$ cat src/rtl/sram_arbiter.sv
// Two-port (instruction / data) arbiter in front of a single SRAM controller.
// Optional build macro SRAM_ARB_RR_EN selects round-robin instead of D-over-I priority.
module sram_arbiter #(
  parameter int ADDR_W  = 32,
  parameter int DATA_W  = 32,
  parameter int TIMEOUT = 15
) (
  input  logic              clk,
  input  logic              rst,
  input  logic              i_req,
  input  logic [ADDR_W-1:0] i_addr,
  output logic [DATA_W-1:0] i_rdata,
  output logic              i_ack,
  input  logic              d_req,
  input  logic              d_we,
  input  logic [ADDR_W-1:0] d_addr,
  input  logic [DATA_W-1:0] d_wdata,
  output logic [DATA_W-1:0] d_rdata,
  output logic              d_ack,
  output logic              err,
  output logic              busy,
  output logic              mem_read_en,
  output logic              mem_write_en,
  output logic [ADDR_W-1:0] mem_address,
  output logic [DATA_W-1:0] mem_wdata,
  input  logic [DATA_W-1:0] mem_rdata,
  input  logic              mem_ready
);

  localparam int CNT_W = (TIMEOUT < 2) ? 1 : $clog2(TIMEOUT + 1);

  typedef enum logic [1:0] {IDLE, ISSUE, WAIT, RESP} state_t;

  state_t            state;
  logic              owner_d;
  logic              last_grant_d;
  logic              we;
  logic              grant_d;
  logic              grant_we;
  logic [CNT_W-1:0]  cnt;
  logic [CNT_W-1:0]  cnt_next;
  logic [ADDR_W-1:0] addr_q;
  logic [DATA_W-1:0] wdata_q;

  assign mem_address = addr_q;
  assign mem_wdata   = wdata_q;
  assign cnt_next    = cnt + 1'b1;
  assign grant_we    = grant_d & d_we;

  always_comb begin
`ifdef SRAM_ARB_RR_EN
    if (d_req && i_req)
      grant_d = ~last_grant_d;
    else
      grant_d = d_req;
`else
    // last_grant is tracked in both builds; fixed priority never consults it
    grant_d = d_req | (1'b0 & last_grant_d);
`endif
  end

  always_ff @(posedge clk or negedge rst) begin
    if (!rst) begin
      state        <= IDLE;
      owner_d      <= 1'b1;
      last_grant_d <= 1'b1;
      we           <= 1'b0;
      cnt          <= '0;
      addr_q       <= '0;
      wdata_q      <= '0;
      i_rdata      <= '0;
      d_rdata      <= '0;
      i_ack        <= 1'b0;
      d_ack        <= 1'b0;
      err          <= 1'b0;
      busy         <= 1'b0;
      mem_read_en  <= 1'b0;
      mem_write_en <= 1'b0;
    end else begin
      i_ack        <= 1'b0;
      d_ack        <= 1'b0;
      err          <= 1'b0;
      mem_read_en  <= 1'b0;
      mem_write_en <= 1'b0;
      case (state)
        IDLE: begin
          if (i_req || d_req) begin
            owner_d      <= grant_d;
            addr_q       <= grant_d ? d_addr : i_addr;
            wdata_q      <= grant_d ? d_wdata : '0;
            we           <= grant_we;
            mem_read_en  <= ~grant_we;
            mem_write_en <= grant_we;
            busy         <= 1'b1;
            state        <= ISSUE;
          end
        end
        ISSUE: begin
          cnt   <= '0;
          state <= WAIT;
        end
        WAIT: begin
          if (mem_ready) begin
            if (!we) begin
              if (owner_d) d_rdata <= mem_rdata;
              else         i_rdata <= mem_rdata;
            end
            d_ack <= owner_d;
            i_ack <= ~owner_d;
            state <= RESP;
          end else if (cnt_next == CNT_W'(TIMEOUT)) begin
            // ack and err are registered together so they land in the same RESP cycle
            d_ack <= owner_d;
            i_ack <= ~owner_d;
            err   <= 1'b1;
            state <= RESP;
          end else begin
            cnt <= cnt_next;
          end
        end
        RESP: begin
          last_grant_d <= owner_d;
          busy         <= 1'b0;
          state        <= IDLE;
        end
        default: state <= IDLE;
      endcase
    end
  end

endmodule

$ cat config.mk
export PLATFORM = ihp-sg13g2
export DESIGN_NAME = sram_arbiter
export DESIGN_NICKNAME = d
export VERILOG_FILES = /design/src/rtl/sram_arbiter.sv
export SDC_FILE = /design/constraint.sdc
export NUM_CORES = 1
export LEC_CHECK = 0
export BUFFER_PORTS_ARGS = -buffer_cell sg13g2_buf_2
export CORE_ASPECT_RATIO = 2
export CORE_MARGIN = 20
export CORE_UTILIZATION = 48
export CTS_CLUSTER_DIAMETER = 100
export DETAILED_ROUTE_END_ITERATION = 8
export PLACE_DENSITY = 0.88
export SKIP_LAST_GASP = 1
export SYNTH_ARGS = -nofsm -noshare
export SYNTH_HDL_FRONTEND = slang
export SYNTH_SLANG_ARGS = --single-unit
$ cat constraint.sdc
create_clock -name clk -period 3 [get_ports clk]
set_input_delay 0.3 -clock clk [delete_from_list [all_inputs] [get_ports clk]]
set_output_delay 0.3 -clock clk [all_outputs]
set_load 0.03 [all_outputs]
==> flow_metrics.py, run 1 <==
metrics = {
    "route": {
        "metal2_length_um": 13300,
        "dr.pass1.iters": 4,
        "totalWireLength_um": 27720,
        "dr_wl_metal3_um": 13760,
        "metal4WireLength_um": 664,
        "vias_per_cell": 5.827,
        "wl_per_cell_um": 34.31,
        "dr.first_iter.drc_count": 292,
        "num_vias": 4708,
        "ant_nets": 0,
        "drc": 0,
    },
    "power_and_ir_drop": {
        "clkPwrFrac": 0.253,
        "p_seq_frac": 0.456,
        "vdd.ir_drop.worst_v": 0.007120,
        "p_sw_mw": 2.567,
        "p_comb_frac": 0.291,
        "powerDensity_nw_per_um2": 601.5,
        "power_leakage_nw": 596.1,
        "p_int_mw": 6.457,
        "swShare": 0.2844,
    },
    "outcome": {
        "status": "finished, violations left",
        "failed_checks": "max-fanout violations",
    },
    "final_layout": {
        "fin_cells": 808,
        "regArea_um2": 6956,
        "final_cell_mix": "267 x buf_2, 142 x dfrbpq_1, 124 x mux2_1, 60 x buf_1, 50 x inv_1",
        "multi_input_area_um2": 3411,
        "fin_area_um2": 15000,
        "final_common_cell": "buf_2",
        "diodes": 0,
        "nets": 930,
        "drive_gt1_frac": 0.4010,
        "area_growth_pct": 36.98,
        "final.fill_count": 897,
    },
    "clock_network": {
        "cts_tree": "built",
        "htreeDepth": 5,
        "cts_resized": 0,
        "cts-root-buf": "buf_8",
        "numCtsBuffers": 49,
        "cts.clk_slew.worst_paths_ps": 30,
        "clk_path_buf_depth": 3,
        "cts.sinks": 142,
        "cts_hold_buf": 0,
        "worstSkewPairLatency_ps": 370,
        "postCtsSetupRepairBufs": 0,
    },
    "timing": {
        "max_freq_mhz": 628.0,
        "rsz0062_at_grt": "false",
        "drv_fanout": 1,
        "slew_headroom": 0.8539,
        "hold_viol_final": 0,
        "setup_tns_ps": 0,
        "slew_viol_final": 0,
        "final-setup-viol-count": 0,
        "period_needed_ps": 1592,
        "worst_pin_slew_ps": 366.5,
        "setup_slack_ps": 1408,
        "period_share": 0.5307,
        "skew_ps": 8.079,
    },
    "worst_setup_path": {
        "crit_type": "reg2reg",
        "path_max_fanout": 8,
        "end_kind": "register",
        "r2r_slack_ps": 1410,
        "cp.required_ps": 3240,
        "cp.arrival_ps": 1830,
        "critPathCapture": "mem_address[28]$_DFFE_PN0P_",
        "r2r.worst_path.cells": 6,
        "crit_start": "state[0]$_DFFE_PN0P_",
        "critPathLaunchType": "register",
        "r2r-end": "mem_address[28]$_DFFE_PN0P_",
        "reg2reg_from": "state[0]$_DFFE_PN0P_",
    },
    "grt": {
        "antenna_found_initial": 0,
        "track_usage": 0.1004,
        "overflow": 0,
        "grt_max_degree": 17,
        "grt_pass1_wl_um": 40960,
        "grt_pass1_vias": 5148,
    },
    "floorplanning": {
        "fp.dieH_um": 253.6,
        "initial_core_util": 0.4943,
        "row_count": 55,
        "dieArea_um2": 37230,
        "ios": 268,
        "die_w_um": 146.8,
        "core_area_um2": 22150,
        "tapCellCount": 0,
    },
    "placed_design": {
        "place.gp.congestion": 0.6312,
        "hpwl_um": 21540,
        "io_buffer_count": 267,
        "place_inst": 745,
        "post-place-ws_ps": 1265,
        "place_area_um2": 13420,
    },
    "logic_synthesis": {
        "netlist_area_um2": 10950,
        "ys_warn_count": 1,
        "mappedNetlistNets": 580,
        "synthCells": 446,
        "synth_cell_types": 25,
        "synth_seq_cells": 142,
        "synth.avg_cell_area_um2": 24.56,
        "ys_seq_area_frac": 0.6352,
    },
    "min_path": {
        "min_path_type": "in2reg",
        "hold_start": "d_we",
    },
    "job": {
        "drv_cap": 0,
    },
}
[cells by family (layout without fill, tap and decap cells)]
logic type | count (synthesis) | in the layout | synth area share
AO/OA/AOI/OAI | 47 | 47 | 0.04075
XOR/XNOR | 1 | 1 | 0.001325
buffers and inverters | 64 | 426 | 0.05335
flip-flops | 142 | 142 | 0.6352
multiplexers | 128 | 128 | 0.2127
AND/OR/NAND/NOR | 64 | 64 | 0.05666
[cell type report]
| cell class | count | area share |
|---|---|---|
| timing repair buffer | 327 | 0.1905 |
| multi-input combinational | 240 | 0.2274 |
| inverter | 36 | 0.01306 |
| sequential | 142 | 0.4637 |
| clock buffer | 49 | 0.1003 |
| clock inverter | 14 | 0.005080 |
[Yosys cell counts]
cell type	instances	share of area
or4_1	2	0.0027
a21o_1	5	0.0058
buf_1	12	0.0080
nor2b_2	1	0.0012
dfrbpq_1	142	0.64
xor2_1	1	0.0013
buf_4	2	0.0027
nand2b_1	4	0.0033
and3_1	2	0.0023
nor3_2	2	0.0030
and2_1	3	0.0025
mux2_1	124	0.21
nor2b_1	5	0.0041
o21ai_1	36	0.030
buf_2	4	0.0033
nand3b_1	2	0.0023
nor3_1	3	0.0025
mux2_2	4	0.0073
nor2_2	1	0.00099
a21oi_1	5	0.0041
buf_8	10	0.022
nor2_1	3	0.0020
nand3_1	36	0.030
a22oi_1	1	0.00099
inv_1	36	0.018
[layer usage]
layer	vias up	share of wire	global-route usage
Metal1	2379	-	-
Metal2	2220	0.48	0.2363
Metal3	109	0.50	0.1708
Metal4	0	0.024	0.001468
Metal5	-	0	0
[power by group through the flow]
stage | Sequential (mW) | Combinational (mW) | Clock, mW
final | 4.12 | 2.63 | 2.28
after global routing | 4.18 | 2.78 | 2.39
after CTS | 4.12 | 2.64 | 2.30
after detailed placement | 4.11 | 2.61 | 0
after global placement | 4.10 | 2.54 | 0
after floorplan | 4.80 | 0.946 | 0
[stage by stage]
stage | power (mW) | hold WS (ps) | util
finish | 9.024 | 88.52 | 0.6772
global route | 9.356 | 70.71 | 0.6772
CTS | 9.059 | 73.37 | 0.6772
detailed placement | 6.729 | 289.0 | 0.6058
global placement | 6.637 | 281.1 | 0.6058
floorplan | 5.743 | 263.1 | -
[registers in the layout (all words and copies together) (netlist names)]
register,cells
owner_d,1
busy,1
mem_address,32
state,2
i_ack,1
cnt,4
i_rdata,32
mem_read_en,1
mem_write_en,1
we,1
mem_wdata,32
err,1
d_rdata,32
d_ack,1
[how the worst min path moves through the flow]
stage | end | slack [ps] | cells past startpoint
floorplan | d_ack$_DFF_PN0_ | 260 | 1
global placement | busy$_DFFE_PN0P_ | 280 | 2
detailed placement | d_ack$_DFF_PN0_ | 290 | 1
CTS | mem_read_en$_DFF_PN0_ | 70 | 2
global route | mem_read_en$_DFF_PN0_ | 70 | 2
finish | mem_read_en$_DFF_PN0_ | 90 | 2
[worst max-delay path, cell delays in order (launching register included)]
cell      delay (ps)
dfrbpq_1         200
buf_1            150
nor2_2           120
nor2b_2          230
buf_1            230
buf_1            290
mux2_1           240
Note: power is estimated with default switching activity, not from simulation.
==> inputs of run 2 (changes only) <==
Settings changed: CORE_UTILIZATION 48 to 45, PLACE_DENSITY 0.88 to 0.87.
Clock period 3 ns to 1.4 ns, I/O delays scaled along.
==> flow_metrics.py, run 2 (synthesis results as in run 1) <==
metrics = {
    "placed_design": {
        "place_area_um2": 13630,
        "place_inst": 755,
        "hpwl_um": 21190,
        "place.gp.congestion": 0.6099,
        "io_buffer_count": 267,
    },
    "grt": {
        "track_usage": 0.1083,
        "grt_max_degree": 17,
        "grt_pass1_vias": 5507,
        "antenna_found_initial": 0,
        "overflow": 0,
        "grt_pass1_wl_um": 45630,
    },
    "route": {
        "metal4WireLength_um": 1384,
        "metal2_length_um": 14860,
        "dr.first_iter.drc_count": 299,
        "dr.pass1.iters": 4,
        "num_vias": 5163,
        "drc": 0,
        "vias_per_cell": 5.840,
        "wl_per_cell_um": 35.32,
        "totalWireLength_um": 31220,
        "ant_nets": 0,
        "dr_wl_metal3_um": 14980,
    },
    "floorplanning": {
        "core_area_um2": 23680,
        "ios": 268,
        "die_w_um": 150.3,
        "row_count": 57,
        "dieArea_um2": 39170,
        "initial_core_util": 0.4624,
        "tapCellCount": 0,
        "fp.dieH_um": 260.6,
    },
    "clock_network": {
        "worstSkewPairLatency_ps": 370,
        "numCtsBuffers": 49,
        "cts.sinks": 142,
        "cts.clk_slew.worst_paths_ps": 30,
        "clk_path_buf_depth": 3,
        "htreeDepth": 5,
        "cts_tree": "built",
        "cts-root-buf": "buf_8",
        "postCtsSetupRepairBufs": 0,
    },
    "final_layout": {
        "multi_input_area_um2": 3411,
        "final_common_cell": "buf_2",
        "fin_area_um2": 16290,
        "nets": 1006,
        "drive_gt1_frac": 0.3937,
        "fin_cells": 884,
        "area_growth_pct": 48.77,
        "regArea_um2": 6956,
        "diodes": 0,
        "final_cell_mix": "283 x buf_2, 142 x dfrbpq_1, 124 x mux2_1, 66 x dlygate4sd3_1, 50 x inv_1",
        "final.fill_count": 915,
    },
    "power_and_ir_drop": {
        "vdd.ir_drop.worst_v": 0.02393,
        "p_total_mw": 19.76,
        "powerDensity_nw_per_um2": 1213,
        "power_leakage_nw": 645.8,
    },
    "worst_setup_path": {
        "slowest_delay_ps": 210,
        "r2r_slack_ps": 90,
        "r2r.worst_path.cells": 6,
        "reg2reg_from": "state[1]$_DFFE_PN0P_",
        "crit_chain": "nor2_2 > buf_1 > buf_2 > buf_1 > nand3_1 > o21ai_1",
        "end_kind": "register",
        "path_max_fanout": 8,
        "critPathTopFamily": "buffers and inverters",
        "cp.arrival_ps": 1530,
        "cp.required_ps": 1630,
        "cp_num_buf_inv": 3,
        "critPathSlowestCell": "dfrbpq_1",
        "crit_type": "reg2reg",
        "crit_path_frequent_cell": "buf_1",
        "r2r-end": "mem_wdata[18]$_DFFE_PN0P_",
        "critPathLaunchType": "register",
    },
    "timing": {
        "rsz0062_at_grt": "false",
        "slew_viol_final": 0,
        "period_share": 0.9323,
        "skew_ps": 14.13,
        "worst_pin_slew_ps": 269.2,
        "slew_headroom": 0.8926,
        "final-setup-viol-count": 0,
        "setup_tns_ps": 0,
        "drv_fanout": 1,
        "hold_viol_final": 0,
        "period_needed_ps": 1305,
        "max_freq_mhz": 766.1,
    },
    "outcome": {
        "status": "finished, violations left",
        "failed_checks": "max-fanout violations",
    },
    "min_path": {
        "hold_start": "d_addr[13]",
        "hold_end": "mem_address[13]$_DFFE_PN0P_",
        "min_path_cells": 3,
        "min_path_type": "in2reg",
    },
    "job": {
        "drv_cap": 0,
    },
}
## run 2: cell types whose count changed in the layout (fill, tap and decap cells not counted), sizes merged
cell / before / now
buf: 376 / 386
dlygate4sd3: 0 / 66
## run 2: power by group
part,switching [mW],internal [mW],total (mW)
Combinational,3.44,2.55,5.99
Clock,1.51,3.41,4.93
Sequential,0.741,8.10,8.84
Total,5.69,14.1,19.8
## run 2: how the worst max path moves through the flow
stage,start,endpoint,slack [ps],depth (start not counted)
after floorplan,state[1]$_DFFE_PN0P_,d_rdata[0]$_DFFE_PN0P_,420,4
after global placement,mem_ready,d_rdata[6]$_DFFE_PN0P_,270,6
after detailed placement,state[0]$_DFFE_PN0P_,mem_address[7]$_DFFE_PN0P_,120,6
after CTS,state[0]$_DFFE_PN0P_,mem_address[7]$_DFFE_PN0P_,120,6
after global routing,state[1]$_DFFE_PN0P_,mem_wdata[18]$_DFFE_PN0P_,50,6
final,state[1]$_DFFE_PN0P_,mem_wdata[18]$_DFFE_PN0P_,90,6
## run 2: layout make-up
| class | count | share of cell area |
|---|---|---|
| clock buffers | 49 | 0.09232 |
| clock inverters | 14 | 0.004677 |
| inverters | 36 | 0.01203 |
| multi-input cells | 240 | 0.2094 |
| flip-flops and latches | 142 | 0.4269 |
| repair buffers | 403 | 0.2547 |
## run 2: per-layer routing
metal	vias to the layer above	global-route usage	share of wire
Metal4	0	0.004109	0.044
Metal2	2445	0.2595	0.48
Metal1	2534	-	-
Metal5	-	0	0
Metal3	184	0.1770	0.48
## run 2: worst min-delay path: cells and delay by family
kind,cells,cell delay [ps]
buffers and inverters,1,50
muxes,2,160
## run 2: timing repair
item	in CTS	in global routing
hold buffers	66	0
endpoints found under the hold margin	98	0
gates resized for setup	0	1
endpoints found under the setup margin	0	4
## run 2: metrics by stage
| stage | worst slack [ps] | util | hold slack, ps |
|---|---|---|---|
| after floorplan | 417.9 | - | 217.6 |
| after global placement | 271.9 | 0.5753 | 276.3 |
| after detailed placement | 124.1 | 0.5757 | 287.0 |
| after CTS | 120.8 | 0.6879 | 34.20 |
| after global routing | 48.06 | 0.6880 | 33.60 |
| final | 94.73 | 0.6880 | 51.48 |
==> inputs of run 3 (changes only) <==
==> constraint.sdc (replaced) <==
create_clock -name clk -period 1.4 [get_ports clk]
set_input_delay 0.21 -clock clk [delete_from_list [all_inputs] [get_ports clk]]
set_output_delay 0.21 -clock clk [all_outputs]
set_load 0.03 [all_outputs]
==> flow_metrics.py, run 3 (synthesis results as in run 1) <==
metrics = {
    "outcome": {
        "status": "finished, violations left",
        "failed_checks": "max-fanout violations",
    },
    "timing": {
        "final-setup-viol-count": 0,
        "slew_viol_final": 0,
        "period_share": 0.8841,
        "drv_fanout": 1,
        "slew_headroom": 0.8903,
        "setup_tns_ps": 0,
        "hold_viol_final": 0,
        "setup_slack_ps": 162.3,
        "rsz0062_at_grt": "false",
        "period_needed_ps": 1238,
        "worst_pin_slew_ps": 275.0,
        "max_freq_mhz": 807.9,
        "skew_ps": 11.48,
    },
    "floorplanning": {
        "fp.dieH_um": 260.6,
        "ios": 268,
        "tapCellCount": 0,
        "core_area_um2": 23680,
        "dieArea_um2": 39170,
        "row_count": 57,
        "die_w_um": 150.3,
        "initial_core_util": 0.4624,
    },
    "grt": {
        "overflow": 0,
        "grt_max_degree": 17,
        "grtUsagemetal3": 0.1645,
        "use_metal4": 0.001484,
        "metal2_usage": 0.2101,
        "track_usage": 0.09316,
        "grt_pass1_vias": 5002,
        "busiest_layer": "Metal2",
        "antenna_found_initial": 0,
        "grt_pass1_wl_um": 39590,
    },
    "placed_design": {
        "hpwl_um": 21100,
        "post-place-ws_ps": 168.6,
        "io_buffer_count": 267,
        "place.gp.congestion": 0.6218,
    },
    "power_and_ir_drop": {
        "power_leakage_nw": 675.1,
        "vdd.ir_drop.worst_v": 0.03135,
        "powerDensity_nw_per_um2": 1264,
    },
    "route": {
        "ant_nets": 0,
        "num_vias": 4776,
        "dr.first_iter.drc_count": 292,
        "totalWireLength_um": 27570,
        "wl_per_cell_um": 33.10,
        "drc": 0,
        "dr.pass1.iters": 4,
        "vias_per_cell": 5.733,
    },
    "clock_network": {
        "numCtsBuffers": 49,
        "cts.clk_slew.worst_paths_ps": 20,
        "cts_tree": "built",
        "postCtsSetupRepairBufs": 0,
        "cts.sinks": 142,
        "clk_path_buf_depth": 3,
        "cts-root-buf": "buf_8",
        "worstSkewPairLatency_ps": 360,
        "htreeDepth": 5,
    },
    "worst_setup_path": {
        "crit_type": "reg2reg",
        "end_kind": "register",
        "cp.arrival_ps": 1480,
        "critPathLaunchType": "register",
        "cp.required_ps": 1640,
        "path_max_fanout": 8,
    },
    "min_path": {
        "min_path_type": "in2reg",
    },
    "final_layout": {
        "diodes": 0,
        "area_growth_pct": 40.18,
        "nets": 955,
        "final_common_cell": "buf_2",
        "drive_gt1_frac": 0.4082,
        "final_cell_mix": "279 x buf_2, 142 x dfrbpq_1, 124 x mux2_1, 60 x buf_1, 50 x inv_1",
    },
    "job": {
        "drv_cap": 0,
    },
}
-- run 3: area by class of cell --
class,count,area (um2)
Clock buffer,49,1504
Clock inverter,14,76.20
Fill cell,1023,8332
Inverter,36,196.0
Multi-Input combinational cell,240,3411
Sequential cell,142,6956
Timing Repair Buffer,352,3208
-- run 3: worst max-delay path, cell delays in order (launching register included) --
cell      delay [ps]
dfrbpq_1         240
nor2_2           170
nor2b_2          180
buf_2            140
buf_1            190
mux2_1           200
-- run 3: metal layers --
metal | up-vias | share of wire | routed length [um]
Metal1 | 2429 | - | -
Metal2 | 2206 | 0.46 | 12810
Metal3 | 136 | 0.51 | 13970
Metal4 | 5 | 0.028 | 772
Metal5 | - | 0.00069 | 19
-- run 3: through the flow --
step | total power, mW | util | cells | hold WS, ps | instance area, um2
global placement | 14.32 | 0.5750 | 760 | 278.9 | 13620
floorplan | 12.31 | - | 446 | 263.1 | 10950
CTS | 19.46 | 0.6434 | 826 | 1.175 | 15240
global route | 20.14 | 0.6482 | 833 | 1.079 | 15350
finish | 19.41 | 0.6482 | 833 | 19.75 | 15350
detailed placement | 14.46 | 0.5753 | 761 | 285.5 | 13620
-- run 3: path summary, 6_finish.rpt --
check                                          start                     endpoint  slack [ps]  cells after the start
max                             state[1]$_DFFE_PN0P_  mem_address[17]$_DFFE_PN0P_         160                      5
min                                      d_wdata[16]    mem_wdata[16]$_DFFE_PN0P_          20                      3
max reg2reg                     state[1]$_DFFE_PN0P_  mem_address[17]$_DFFE_PN0P_         160                      5
min reg2reg                mem_wdata[26]$_DFFE_PN0P_    mem_wdata[26]$_DFFE_PN0P_         300                      2
max in group asynchronous                        rst      i_rdata[27]$_DFFE_PN0P_         660                      4
min in group asynchronous                        rst       d_rdata[9]$_DFFE_PN0P_         200                      2
-- run 3: what timing repair did --
item	CTS	global route
resized for setup	0	0
endpoints found under the hold margin	2	7
hold buffers	2	7
-- run 3: power breakdown --
group	total, mW	internal (mW)	switching, mW
logic	5.71	2.41	3.31
registers	8.80	8.10	0.697
clock network	4.90	3.41	1.48
total	19.4	13.9	5.49
